--- src/rtl/hazard_pkg.sv ---
// hazard_pkg
//   Shared types and helpers for the pipeline hazard controller and its
//   destination tracker.
//   - fwd_sel_t    : operand-forwarding select encoding driven to ID
//   - hz_state_t   : controller FSM states
//   - trk_ctrl_t   : per-stage control for the destination tracker
//   - dest_entry_t : one tracked destination {w, we, load}
//   - entry_valid / entry_hit : register-0-aware match helpers
package hazard_pkg;

  // Register indices are carried at this fixed width inside the tracker so the
  // struct can live in the package. Narrower REG_W values are zero-extended on
  // entry, which preserves equality comparisons.
  localparam int HZ_REG_W_MAX = 8;

  typedef logic [HZ_REG_W_MAX-1:0] reg_idx_t;

  typedef enum logic [1:0] {
    FWD_RF = 2'b00,
    FWD_EX = 2'b01,
    FWD_DM = 2'b10
  } fwd_sel_t;

  typedef enum logic [0:0] {
    RUN     = 1'b0,
    MD_WAIT = 1'b1
  } hz_state_t;

  typedef enum logic [1:0] {
    TRK_LOAD   = 2'b00,
    TRK_BUBBLE = 2'b01,
    TRK_HOLD   = 2'b10
  } trk_ctrl_t;

  typedef struct packed {
    reg_idx_t w;
    logic     we;
    logic     load;
  } dest_entry_t;

  localparam dest_entry_t DEST_BUBBLE = '0;

  // An entry only counts as a pending write when it really writes and the
  // target is not the hardwired zero register.
  function automatic logic entry_valid(input dest_entry_t e);
    return e.we && (e.w != '0);
  endfunction

  // True when a source that is actually read matches a pending write.
  function automatic logic entry_hit(input dest_entry_t e,
                                     input logic        use_src,
                                     input reg_idx_t    req);
    return use_src && entry_valid(e) && (req == e.w);
  endfunction

endpackage

--- src/rtl/hazard_dest_tracker.sv ---
// hazard_dest_tracker
//   Holds the destination entries of the instructions currently in EX and DM.
//   Each stage can load, take a bubble, or hold, under control of the hazard
//   controller FSM. DM always loads from the current EX entry.
//   Ports:
//     i_clk, i_rst_n : clock, asynchronous active-low reset
//     i_ex_ctrl      : EX entry control (load i_ex_next / bubble / hold)
//     i_dm_ctrl      : DM entry control (load EX entry / bubble / hold)
//     i_ex_next      : entry describing the ID instruction advancing into EX
//     o_ex, o_dm     : current EX and DM entries
module hazard_dest_tracker
  import hazard_pkg::*;
(
  input  logic        i_clk,
  input  logic        i_rst_n,
  input  trk_ctrl_t   i_ex_ctrl,
  input  trk_ctrl_t   i_dm_ctrl,
  input  dest_entry_t i_ex_next,
  output dest_entry_t o_ex,
  output dest_entry_t o_dm
);

  dest_entry_t r_ex;
  dest_entry_t r_dm;

  // EX entry: takes the ID instruction, a bubble, or keeps the instruction
  // that is still occupying EX (multi-cycle mult/div).
  always_ff @(posedge i_clk or negedge i_rst_n) begin
    if (!i_rst_n) begin
      r_ex <= DEST_BUBBLE;
    end else begin
      case (i_ex_ctrl)
        TRK_LOAD:   r_ex <= i_ex_next;
        TRK_BUBBLE: r_ex <= DEST_BUBBLE;
        default:    r_ex <= r_ex;
      endcase
    end
  end

  // DM entry: advances from the pre-edge EX entry, or is bubbled while EX is
  // held so the held instruction is not counted twice.
  always_ff @(posedge i_clk or negedge i_rst_n) begin
    if (!i_rst_n) begin
      r_dm <= DEST_BUBBLE;
    end else begin
      case (i_dm_ctrl)
        TRK_LOAD:   r_dm <= r_ex;
        TRK_BUBBLE: r_dm <= DEST_BUBBLE;
        default:    r_dm <= r_dm;
      endcase
    end
  end

  assign o_ex = r_ex;
  assign o_dm = r_dm;

endmodule

--- src/rtl/pipeline_hazard_controller.sv ---
// pipeline_hazard_controller
//   Central hazard controller for the 5-stage pipeline. Owns every stall and
//   flush decision: load-use stalls, taken-branch flushes and multi-cycle
//   mult/div occupancy of EX. Also drives the ID operand-forwarding selects.
//   Parameters:
//     MD_LATENCY : cycles a mult/div occupies EX (>= 1)
//     REG_W      : register index width (<= HZ_REG_W_MAX)
//   Ports:
//     i_clk, i_rst_n              : clock, asynchronous active-low reset
//     i_id_req_a/b, i_id_use_a/b  : ID source indices and read qualifiers
//     i_id_req_w, i_id_we         : ID destination index and write enable
//     i_id_is_load, i_id_is_md    : ID instruction class
//     i_ex_branch_taken           : branch resolved taken in EX
//     o_pc_en, o_ifid_en, o_idex_en : pipeline-register enables
//     o_ifid_flush, o_idex_bubble, o_exdm_bubble : bubble/flush controls
//     o_fwd_a, o_fwd_b            : 00 regfile, 01 EX result, 10 DM result
//     o_md_busy                   : controller is waiting on mult/div
module pipeline_hazard_controller
  import hazard_pkg::*;
#(
  parameter int MD_LATENCY = 4,
  parameter int REG_W      = 5
) (
  input  logic             i_clk,
  input  logic             i_rst_n,
  input  logic [REG_W-1:0] i_id_req_a,
  input  logic [REG_W-1:0] i_id_req_b,
  input  logic             i_id_use_a,
  input  logic             i_id_use_b,
  input  logic [REG_W-1:0] i_id_req_w,
  input  logic             i_id_we,
  input  logic             i_id_is_load,
  input  logic             i_id_is_md,
  input  logic             i_ex_branch_taken,
  output logic             o_pc_en,
  output logic             o_ifid_en,
  output logic             o_idex_en,
  output logic             o_ifid_flush,
  output logic             o_idex_bubble,
  output logic             o_exdm_bubble,
  output logic [1:0]       o_fwd_a,
  output logic [1:0]       o_fwd_b,
  output logic             o_md_busy
);

  // The counter holds the remaining MD_WAIT cycles minus one, so its largest
  // value is MD_LATENCY-2; keep at least one bit for the MD_LATENCY=1 build.
  localparam int CNT_W = (MD_LATENCY > 1) ? $clog2(MD_LATENCY) : 1;
  localparam logic [CNT_W-1:0] CNT_INIT =
    CNT_W'((MD_LATENCY > 1) ? (MD_LATENCY - 2) : 0);

  hz_state_t        r_state;
  hz_state_t        w_next_state;
  logic [CNT_W-1:0] r_cnt;
  logic [CNT_W-1:0] w_next_cnt;

  dest_entry_t w_ex;
  dest_entry_t w_dm;
  dest_entry_t w_ex_next;
  trk_ctrl_t   w_ex_ctrl;
  trk_ctrl_t   w_dm_ctrl;

  reg_idx_t    w_req_a;
  reg_idx_t    w_req_b;
  fwd_sel_t    w_fwd_a;
  fwd_sel_t    w_fwd_b;
  logic        w_load_use;

  logic        w_pc_en;
  logic        w_ifid_en;
  logic        w_idex_en;
  logic        w_ifid_flush;
  logic        w_idex_bubble;
  logic        w_exdm_bubble;
  logic        w_md_busy;

  assign w_req_a   = reg_idx_t'(i_id_req_a);
  assign w_req_b   = reg_idx_t'(i_id_req_b);
  assign w_ex_next = '{w: reg_idx_t'(i_id_req_w), we: i_id_we, load: i_id_is_load};

  hazard_dest_tracker u_tracker (
    .i_clk     (i_clk),
    .i_rst_n   (i_rst_n),
    .i_ex_ctrl (w_ex_ctrl),
    .i_dm_ctrl (w_dm_ctrl),
    .i_ex_next (w_ex_next),
    .o_ex      (w_ex),
    .o_dm      (w_dm)
  );

  // Operand forwarding is purely combinational and active in every state.
  // EX is checked first because it holds the younger producer.
  always_comb begin
    w_fwd_a = FWD_RF;
    if (entry_hit(w_ex, i_id_use_a, w_req_a)) begin
      w_fwd_a = FWD_EX;
    end else if (entry_hit(w_dm, i_id_use_a, w_req_a)) begin
      w_fwd_a = FWD_DM;
    end

    w_fwd_b = FWD_RF;
    if (entry_hit(w_ex, i_id_use_b, w_req_b)) begin
      w_fwd_b = FWD_EX;
    end else if (entry_hit(w_dm, i_id_use_b, w_req_b)) begin
      w_fwd_b = FWD_DM;
    end
  end

  // A load in EX cannot forward its result yet, so any real read of its
  // destination from ID must wait one cycle.
  assign w_load_use = w_ex.load &&
                      (entry_hit(w_ex, i_id_use_a, w_req_a) ||
                       entry_hit(w_ex, i_id_use_b, w_req_b));

  // Stall/flush sequencing. In RUN a taken branch beats a load-use stall,
  // which beats normal issue; a mult/div entering EX only starts the wait
  // when it was not squashed by a flush. In MD_WAIT the front of the pipe is
  // frozen, EX holds the mult/div and DM receives bubbles; branches cannot
  // resolve here because EX is occupied, so the branch input is ignored.
  always_comb begin
    w_next_state  = r_state;
    w_next_cnt    = r_cnt;
    w_pc_en       = 1'b1;
    w_ifid_en     = 1'b1;
    w_idex_en     = 1'b1;
    w_ifid_flush  = 1'b0;
    w_idex_bubble = 1'b0;
    w_exdm_bubble = 1'b0;
    w_md_busy     = 1'b0;
    w_ex_ctrl     = TRK_LOAD;
    w_dm_ctrl     = TRK_LOAD;

    case (r_state)
      RUN: begin
        if (i_ex_branch_taken) begin
          w_ifid_flush  = 1'b1;
          w_idex_bubble = 1'b1;
          w_ex_ctrl     = TRK_BUBBLE;
        end else if (w_load_use) begin
          w_pc_en       = 1'b0;
          w_ifid_en     = 1'b0;
          w_idex_bubble = 1'b1;
          w_ex_ctrl     = TRK_BUBBLE;
        end else if (i_id_is_md && (MD_LATENCY > 1)) begin
          w_next_state = MD_WAIT;
          w_next_cnt   = CNT_INIT;
        end
      end
      MD_WAIT: begin
        w_pc_en       = 1'b0;
        w_ifid_en     = 1'b0;
        w_idex_en     = 1'b0;
        w_exdm_bubble = 1'b1;
        w_md_busy     = 1'b1;
        w_ex_ctrl     = TRK_HOLD;
        w_dm_ctrl     = TRK_BUBBLE;
        if (r_cnt == '0) begin
          w_next_state = RUN;
        end else begin
          w_next_cnt = r_cnt - CNT_W'(1);
        end
      end
      default: begin
        w_next_state = RUN;
      end
    endcase
  end

  // FSM state and wait counter; reset aborts any wait in progress.
  always_ff @(posedge i_clk or negedge i_rst_n) begin
    if (!i_rst_n) begin
      r_state <= RUN;
      r_cnt   <= '0;
    end else begin
      r_state <= w_next_state;
      r_cnt   <= w_next_cnt;
    end
  end

  assign o_pc_en       = w_pc_en;
  assign o_ifid_en     = w_ifid_en;
  assign o_idex_en     = w_idex_en;
  assign o_ifid_flush  = w_ifid_flush;
  assign o_idex_bubble = w_idex_bubble;
  assign o_exdm_bubble = w_exdm_bubble;
  assign o_fwd_a       = w_fwd_a;
  assign o_fwd_b       = w_fwd_b;
  assign o_md_busy     = w_md_busy;

endmodule
--- config.mk ---
export PLATFORM = asap7
export DESIGN_NAME = pipeline_hazard_controller
export DESIGN_NICKNAME = d
export VERILOG_FILES = /design/src/rtl/hazard_pkg.sv /design/src/rtl/hazard_dest_tracker.sv /design/src/rtl/pipeline_hazard_controller.sv
export SDC_FILE = /design/constraint.sdc
export NUM_CORES = 1
export LEC_CHECK = 0
export BUFFER_PORTS_ARGS = -buffer_cell BUFx2_ASAP7_75t_R
export CORE_ASPECT_RATIO = 2
export CORE_MARGIN = 1.2
export CORE_UTILIZATION = 33
export CORNER = TC
export CTS_CLUSTER_DIAMETER = 40
export DETAILED_ROUTE_END_ITERATION = 10
export HOLD_SLACK_MARGIN = 5.0
export PLACE_DENSITY = 0.58
export REMOVE_ABC_BUFFERS = 1
export SLEW_MARGIN = 20
export SYNTH_ARGS = -nofsm -noshare
export SYNTH_HDL_FRONTEND = slang
export SYNTH_SLANG_ARGS = --single-unit
--- constraint.sdc ---
# times in ps, capacitances in fF
create_clock -name i_clk -period 670 [get_ports i_clk]
set_input_delay 33.5 -clock i_clk [delete_from_list [all_inputs] [get_ports i_clk]]
set_output_delay 33.5 -clock i_clk [all_outputs]
set_load 2 [all_outputs]
* Word level (Yosys, flattened, before mapping)
Cells that the tools add are included.
Storage, ports and cells: bits in registers 22, output and inout bits 11, word-level logic and storage cells 69
Cells by class: add/subtract/negate cells 1, equal/unequal tests 10, multiplexer cells 30, bitwise operators 1, reduce and logical (&&, ||, !) cells 20
Operators with widths (number):
- one-hot mux 10 bit (2 select lines) | 2
- equality test 5 x 8 -> 1 bit | 4
- two-way mux 1 bit | 16
- two-way mux 2 bit | 8
- nonzero test 8 bit | 2
- logical AND 1 bit | 11
- != test 2 bit, second input constant | 4
- one-hot mux 2 bit (2 select lines) | 2
- zero test 2 bit | 3
- one-hot mux 1 bit (2 select lines) | 2
- AND reduction 4 bit | 1
- nonzero test 2 bit | 2
- equality test 2 x 1 -> 1 bit, second input constant | 1
- subtractor 2 x 1 -> 2 bit, second input constant | 1
- equality test 1 bit, second input constant | 1
- logical OR 1 bit | 1
- NOT 1 bit | 1

* Longest topological paths before layout
Gate-level depths: netlist (run 1).
word-level depth 11, mapped depth 7, mapped depth without buffers 5

* Cells and area by module
From an unflattened synthesis (run 1), not the netlist that was laid out.
Second synthesis, totals: cells, all modules 140, area, all modules 21.097 um^2
By module, submodules not included:
- hazard_dest_tracker | times used 1, cells an instance 76, area an instance 12.553 um^2, seq. area each 7.582 um^2
- pipeline_hazard_controller | times used 1, cells an instance 64, area an instance 8.544 um^2, seq. area each 1.137 um^2

* Worst setup path after synthesis (run 1)
No wires, ideal clock.
kind register -> output, start point register u_tracker.r_ex, in the netlist u_tracker.o_ex[6], end point output port o_pc_en, arrival time 245.9 ps, required time 636.5 ps, setup slack 390.6 ps, cell stages (with the launch flop) 8, cells stage by stage DFFASRHQNx1 > XOR2x1 > AND4x1 > AND3x1 > OAI21x1 > BUFx6f > OA21x2 > BUFx2
On the way: longest elaborated chain between the ends 9
RTL lines:
- start: declaration | RTL line hazard_dest_tracker.sv:23 | dest_entry_t r_ex;
- start signal: assignment | RTL line hazard_dest_tracker.sv:33 | TRK_LOAD: r_ex <= i_ex_next;
- start signal: assignment | RTL line hazard_dest_tracker.sv:35 | default: r_ex <= r_ex;
- nonzero test 8 bit | RTL line hazard_pkg.sv:46 | return e.we && (e.w != '0);
- logical AND 1 bit | RTL line hazard_pkg.sv:46
- logical AND 1 bit (2 in a row) | RTL line hazard_pkg.sv:53 | return use_src && entry_valid(e) && (req == e.w);
- logical OR 1 bit (*) | RTL line pipeline_hazard_controller.sv:112 | (entry_hit(w_ex, i_id_use_a, w_req_a) ||
- logical AND 1 bit (*) | RTL line pipeline_hazard_controller.sv:111 | assign w_load_use = w_ex.load &&
- two-way mux 1 bit (*) (2 in a row)
- one-hot mux 1 bit (2 select lines) (*)
- end: declaration | RTL line pipeline_hazard_controller.sv:35 | output logic o_pc_en,
Every way passes the cells marked *; elsewhere a longest branch is shown, timed or not.

* Worst setup path after layout (run 1)
start point register u_tracker.r_ex, in the netlist u_tracker.o_ex[6], end point output port o_ifid_en
On the way: longest elaborated chain between the ends 9
RTL lines:
- nonzero test 8 bit | RTL line hazard_pkg.sv:46
- logical AND 1 bit | RTL line hazard_pkg.sv:46
- logical AND 1 bit (2 in a row) | RTL line hazard_pkg.sv:53
- logical OR 1 bit (*) | RTL line pipeline_hazard_controller.sv:112
- logical AND 1 bit (*) | RTL line pipeline_hazard_controller.sv:111
- two-way mux 1 bit (*) | RTL line pipeline_hazard_controller.sv:139 | end else if (w_load_use) begin
- two-way mux 1 bit (*) | RTL line pipeline_hazard_controller.sv:135 | if (i_ex_branch_taken) begin
- one-hot mux 1 bit (2 select lines) (*) | RTL line pipeline_hazard_controller.sv:133 | case (r_state)
- end: declaration | RTL line pipeline_hazard_controller.sv:36 | output logic o_ifid_en,
Marked as above.

==> flow_summary.json, run 1 <==
{
  "cts_root_buf": "BUFx2",
  "drc_errors": 0,
  "multi_input_area_um2": 7.596,
  "p_leak_nw": 11.98,
  "cp_max_fo": 12,
  "num_antenna_cells": 0,
  "totalWireLength_um": 312,
  "status": "complete, no violations",
  "globalplace.congestion": 0.5173,
  "initial_utilization_pct": 34.34,
  "detailedPlacementHpwl_um": 277.8,
  "drive_above_1_share_pct": 43.15,
  "async_flop_share_pct": 100.0,
  "switchingPower_mw": 0.04994,
  "tightest_slew_ps": 111.9,
  "grt_setup_unrepaired": "no",
  "htreeDepth": 1,
  "vdd_ir_drop_max_mv": 1.702,
  "clk_path_buf_depth": 2,
  "hold_path.class": "input pin to asynchronous set/reset pin",
  "swShare_pct": 37.57,
  "yosysWarnings": 1,
  "grt_usage_pct": 4.815,
  "critPathKind": "flip-flop to output port",
  "ys_ff_latch": 16,
  "drv_cap": 0,
  "dr.first_iter.drc_count": 10,
  "dieArea_um2": 84.01,
  "synth.most_common_cell": "DFFASRHQNx1",
  "synth_top_area_share_pct": 41.43,
  "pwr-share-clk_pct": 13.8,
  "clk_pin_slew_ps": 28,
  "ioPinCount": 34,
  "p_int_mw": 0.08296,
  "power_frac_seq_pct": 40.6,
  "grt_max_degree": 17,
  "overflow": 0,
  "cp_data_arrival_time_ps": 309,
  "final.fill_count": 253,
  "grt_pass1_vias": 1092,
  "clock_latency_ps": 44,
  "port_buffers": 33,
  "power_density_nw_per_um2": 6718,
  "wl_per_cell_um": 1.458,
  "cts_tree": "done",
  "area_delta_synth_final_pct": 35.16,
  "cts.repair.resized": 0,
  "netlist_top_cells_area": "DFFASRHQNx1 (41%), XOR2x2 (12%), XOR2x1 (9.6%)",
  "grt_pass1_wl_um": 506,
  "instances_no_fill": 214,
  "power_mw": 0.1329,
  "finalMaxSlewViolations": 0,
  "syn_area_per_cell_um2": 0.1509,
  "utilization_pct": 46.41,
  "hold_violations": 0,
  "slew_headroom_pct": 65.02,
  "avgViaCountPerCell": 4.776,
  "ff_latch_area_um2": 6.065,
  "netlist_area_um2": 14.64,
  "clock-sinks": 16,
  "finalCriticalPeriod_ps": 342.8,
  "synthCells": 97,
  "yosysTopAreaCell": "DFFASRHQNx1",
  "pwr-share-comb_pct": 45.6,
  "fmax_mhz": 2917,
  "ant_nets": 0,
  "ys_seq_area_share_pct": 41.43,
  "period_share_pct": 51.17,
  "cp-start-kind": "flip-flop",
  "numCtsBuffers": 3,
  "synthTopCellsByCount": "DFFASRHQNx1 (16), INVx1 (13), AND2x2 (11), XOR2x2 (11), XOR2x1 (8)",
  "end_kind": "output port",
  "skew_ps": 3.447,
  "critPathRequiredTime_ps": 637,
  "setup_viol": 0,
  "layout.nets": 170,
  "die_h_um": 11.82,
  "ys.flop_type": "DFFASRHQNx1",
  "first_pass_iters": 4,
  "dp.cells": 209,
  "rows": 34,
  "synth.distinct_cells": 17,
  "core_um2": 42.63,
  "via_count": 1022,
  "setup_tns_ps": 0,
  "fp.dieW_um": 7.109
}
-- worst paths after layout --
check                                   from                end  slack, ps  cells past startpoint
min reg2reg                u_tracker.o_ex[0]  u_tracker.o_ex[0]         68                      2
min in group i_clk             i_id_req_w[4]  u_tracker.o_ex[6]          8                      2
max in group asynchronous            i_rst_n  u_tracker.o_dm[6]        642                      2
max reg2reg                u_tracker.o_ex[6]  u_tracker.o_ex[4]        411                      5
min                                  i_rst_n  u_tracker.o_ex[1]          7                      2
max                        u_tracker.o_ex[6]          o_ifid_en        327                      6
-- cell families (layout without fill, tap and decap cells) --
group / Yosys count / count (layout) / synth area share, %
and+or+nand+nor: 25 / 25 / 16.04
AOI/OAI and AO/OA: 19 / 19 / 14.24
xor gates and xnor gates: 19 / 19 / 21.61
buffers and inverters: 17 / 51 / 6.375
DFF: 16 / 16 / 41.43
other: 1 / 16 / 0.2988
-- final cells by class --
class | instances | area share [%]
Clock buffer | 4 | 1.990
Inverter | 13 | 2.874
Multi-Input combinational cell | 63 | 38.39
Sequential cell | 16 | 30.66
Tap cell | 68 | 10.02
Tie cell | 16 | 3.537
Timing Repair Buffer | 34 | 12.53
-- routing by layer --
| metal | GRT usage, % | share of wire, % | routed length, um | up-vias |
|---|---|---|---|---|
| M1 | - | - | - | 396 |
| M2 | 7.852 | 31 | 96 | 556 |
| M3 | 11.66 | 56 | 174 | 57 |
| M4 | 1.597 | 8.3 | 26 | 13 |
| M5 | 1.943 | 4.5 | 14 | 0 |
| M6 | 0 | 0 | 0 | 0 |
| M7 | 0 | 0 | 0 | - |
-- registers in the layout (all words and copies together), names as in the netlist --
signal and flops:
r_cnt 2, u_tracker.o_dm 6, u_tracker.o_ex 7, r_state 1
-- layout by cell type (no fill, tap or decap), drive strengths merged --
| cell type | count |
|---|---|
| XOR2 | 19 |
| AND4 | 5 |
| AND3 | 3 |
| NOR2 | 3 |
| OA21 | 3 |
| BUF | 38 |
| AO32 | 7 |
| TIEHI | 16 |
| AND2 | 11 |
| AO21 | 3 |
| AND5 | 3 |
| INV | 13 |
| OAI21 | 1 |
| DFFASRHQN | 16 |
| AOI21 | 5 |
-- power by group through the flow --
stage          registers, mW  logic (mW)  clock network, mW
6_report              0.0540      0.0607             0.0183
5_1_grt               0.0551      0.0638             0.0194
4_1_cts               0.0543      0.0612             0.0185
3_5_place_dp          0.0551      0.0609                  0
3_3_place_gp          0.0546      0.0605                  0
2_1_floorplan         0.0532      0.0466                  0
-- worst max-delay path, cell delays in order (launching register included) --
cell and delay, ps:
DFFASRHQNx1 80, XOR2x1 28, AND4x1 31, AND3x1 30, OAI21x1 33, OA21x2 38
BUFx2 23
-- timing repair --
item	CTS	global route
endpoints found under the hold margin	16	0
setup buffers	0	0
hold buffers	1	0
-- through the flow --
stage / setup slack, ps / hold WS, ps / instance area, um^2
6_report: 327.2 / 7.156 / 19.79
3_3_place_gp: 384.7 / 43.32 / 19.32
3_5_place_dp: 380.0 / 43.96 / 19.32
2_1_floorplan: 410.5 / 12.34 / 14.93
5_1_grt: 312.2 / 5.166 / 19.79
4_1_cts: 325.7 / 6.701 / 19.79
(Power assumes the default switching activity.)
==> run 2, diff against run 1 <==
clock period = 350 ps   (was 670 ps; I/O delays follow)
==> run 2 against run 1 <==
  * Clock power is 35% higher
  * Clock skew fell by 0.32 ps
  * Count of clock-buffer cells in the layout is 1 lower
  * Sequential power grew 91%
  * Core utilization grew 0.96 points
  * Sequential share of layout area down 0.62 points
  * First-iteration DRC count fell by 10%
  * Largest power group unchanged
==> flow_summary.json, run 2 (synthesis gave the netlist of run 1 again) <==
{
  "status": "complete, no violations",
  "slew_headroom_pct": 64.92,
  "finalCriticalPeriod_ps": 326.4,
  "power_density_nw_per_um2": 12150,
  "globalplace.congestion": 0.5149,
  "fmax_mhz": 3064,
  "hold_slack_ps": 6.101,
  "critPathKind": "flip-flop to output port",
  "multi_input_area_um2": 7.596,
  "drive_above_1_share_pct": 45.75,
  "largest_reg_flops": 7,
  "dpl-instance-area_um2": 19.32,
  "hold_violations": 0,
  "final_area_um2": 20.19,
  "dr.first_iter.drc_count": 9,
  "drc_errors": 0,
  "pwr-share-clk_pct": 10.1,
  "drv_cap": 0,
  "end_kind": "output port",
  "cts_root_buf": "BUFx2",
  "port_buffers": 33,
  "ioPinCount": 34,
  "final.fill_count": 247,
  "wl_m4_um": 24,
  "clk_path_buf_depth": 2,
  "wl_m2_um": 99,
  "area_delta_synth_final_pct": 37.95,
  "dieArea_um2": 84.01,
  "cts_tree": "done",
  "grt_usage_pct": 4.757,
  "grt_max_degree": 17,
  "cts.repair.resized": 0,
  "detailedPlacementHpwl_um": 273.2,
  "avgViaCountPerCell": 4.729,
  "p_int_mw": 0.1505,
  "hold_path.class": "input pin to asynchronous set/reset pin",
  "overflow": 0,
  "final_cell_mix": "BUFx2 (45), DFFASRHQNx1 (16), TIEHIx1 (16)",
  "period_share_pct": 93.25,
  "cp_data_arrival_time_ps": 309,
  "first_pass_iters": 2,
  "setup_tns_ps": 0,
  "ff_latch_area_um2": 6.065,
  "grt_pass1_wl_um": 498,
  "die_h_um": 11.82,
  "power_frac_seq_pct": 42.0,
  "grt_setup_unrepaired": "no",
  "clock_latency_ps": 43,
  "skew_ps": 3.122,
  "clk_pin_slew_ps": 27,
  "grt_pass1_vias": 1091,
  "wl_per_cell_um": 1.403,
  "clock-sinks": 16,
  "rows": 34,
  "numCtsBuffers": 3,
  "ant_nets": 0,
  "setup_viol": 0,
  "vdd_ir_drop_max_mv": 2.971,
  "dr_wl_m3_um": 175,
  "final_common_cell": "BUFx2",
  "swShare_pct": 38.65,
  "post-cts-setup-buffers": 0,
  "layout.nets": 178,
  "totalWireLength_um": 310,
  "finalMaxSlewViolations": 0,
  "num_antenna_cells": 0,
  "via_count": 1045,
  "initial_utilization_pct": 34.34,
  "pwr-share-comb_pct": 47.9,
  "tightest_slew_ps": 112.3,
  "p_leak_nw": 12.29,
  "switchingPower_mw": 0.09485,
  "cp-start-kind": "flip-flop",
  "ctsHoldBuffers": 9,
  "cp_max_fo": 12,
  "htreeDepth": 1,
  "critPathRequiredTime_ps": 333,
  "fp.dieW_um": 7.109,
  "core_um2": 42.63
}
## run 2: cell types whose count changed in the layout (fill, tap and decap cells not counted)
| cell | change |
|---|---|
| BUFx8 | -1 |
| BUFx2 | +8 |
## run 2: area by class of cell
cell class                 instances  share of cell area, %
clock buffer                       3                  1.083
sequential                        16                  30.04
timing repair buffer              42                  15.16
tap                               68                  9.819
tie                               16                  3.466
inverter                          13                  2.816
multi-input combinational         63                  37.62
## run 2: layer usage
| layer | part of all wire, % | track usage (%) | vias up |
|---|---|---|---|
| M7 | 0 | 0 | - |
| M6 | 0 | 0 | 0 |
| M5 | 3.5 | 1.644 | 0 |
| M4 | 7.7 | 1.647 | 12 |
| M3 | 56 | 11.22 | 55 |
| M2 | 32 | 8.326 | 568 |
| M1 | - | - | 410 |
## run 2: power groups by stage
stage / logic [mW] / clock network, mW / registers (mW)
2_1_floorplan: 0.0892 / 0 / 0.102
3_3_place_gp: 0.116 / 0 / 0.105
3_5_place_dp: 0.116 / 0 / 0.105
4_1_cts: 0.118 / 0.0250 / 0.104
5_1_grt: 0.124 / 0.0263 / 0.105
6_report: 0.118 / 0.0247 / 0.103
## run 2: metrics by stage
stage / cells / total power, mW / util, % / setup slack, ps
floorplan: 108 / 0.1909 / - / 106.5
global placement: 209 / 0.2203 / 45.31 / 80.50
detailed placement: 209 / 0.2217 / 45.31 / 75.09
CTS: 221 / 0.2471 / 47.37 / 22.44
global route: 221 / 0.2556 / 47.37 / 9.999
finish: 221 / 0.2454 / 47.37 / 23.63
## run 2: final timing paths
check	from	endpoint	slack (ps)	cells after the start
setup / recovery	u_tracker.o_ex[6]	o_pc_en	24	6
hold / removal	i_rst_n	u_tracker.o_ex[0]	6	3
setup reg to reg	u_tracker.o_ex[6]	u_tracker.o_ex[3]	91	5
hold reg to reg	u_tracker.o_ex[0]	u_tracker.o_ex[0]	69	2
max in group asynchronous	i_rst_n	u_tracker.o_dm[3]	322	3
min in group i_clk	i_id_req_w[3]	u_tracker.o_ex[5]	11	3
## run 2: critical path, stage by stage, from the launching register on
cell	delay, ps
DFFASRHQNx1	80
XOR2x1	29
AND4x1	31
AND3x1	30
OAI21x1	33
OA21x2	38
BUFx2	22
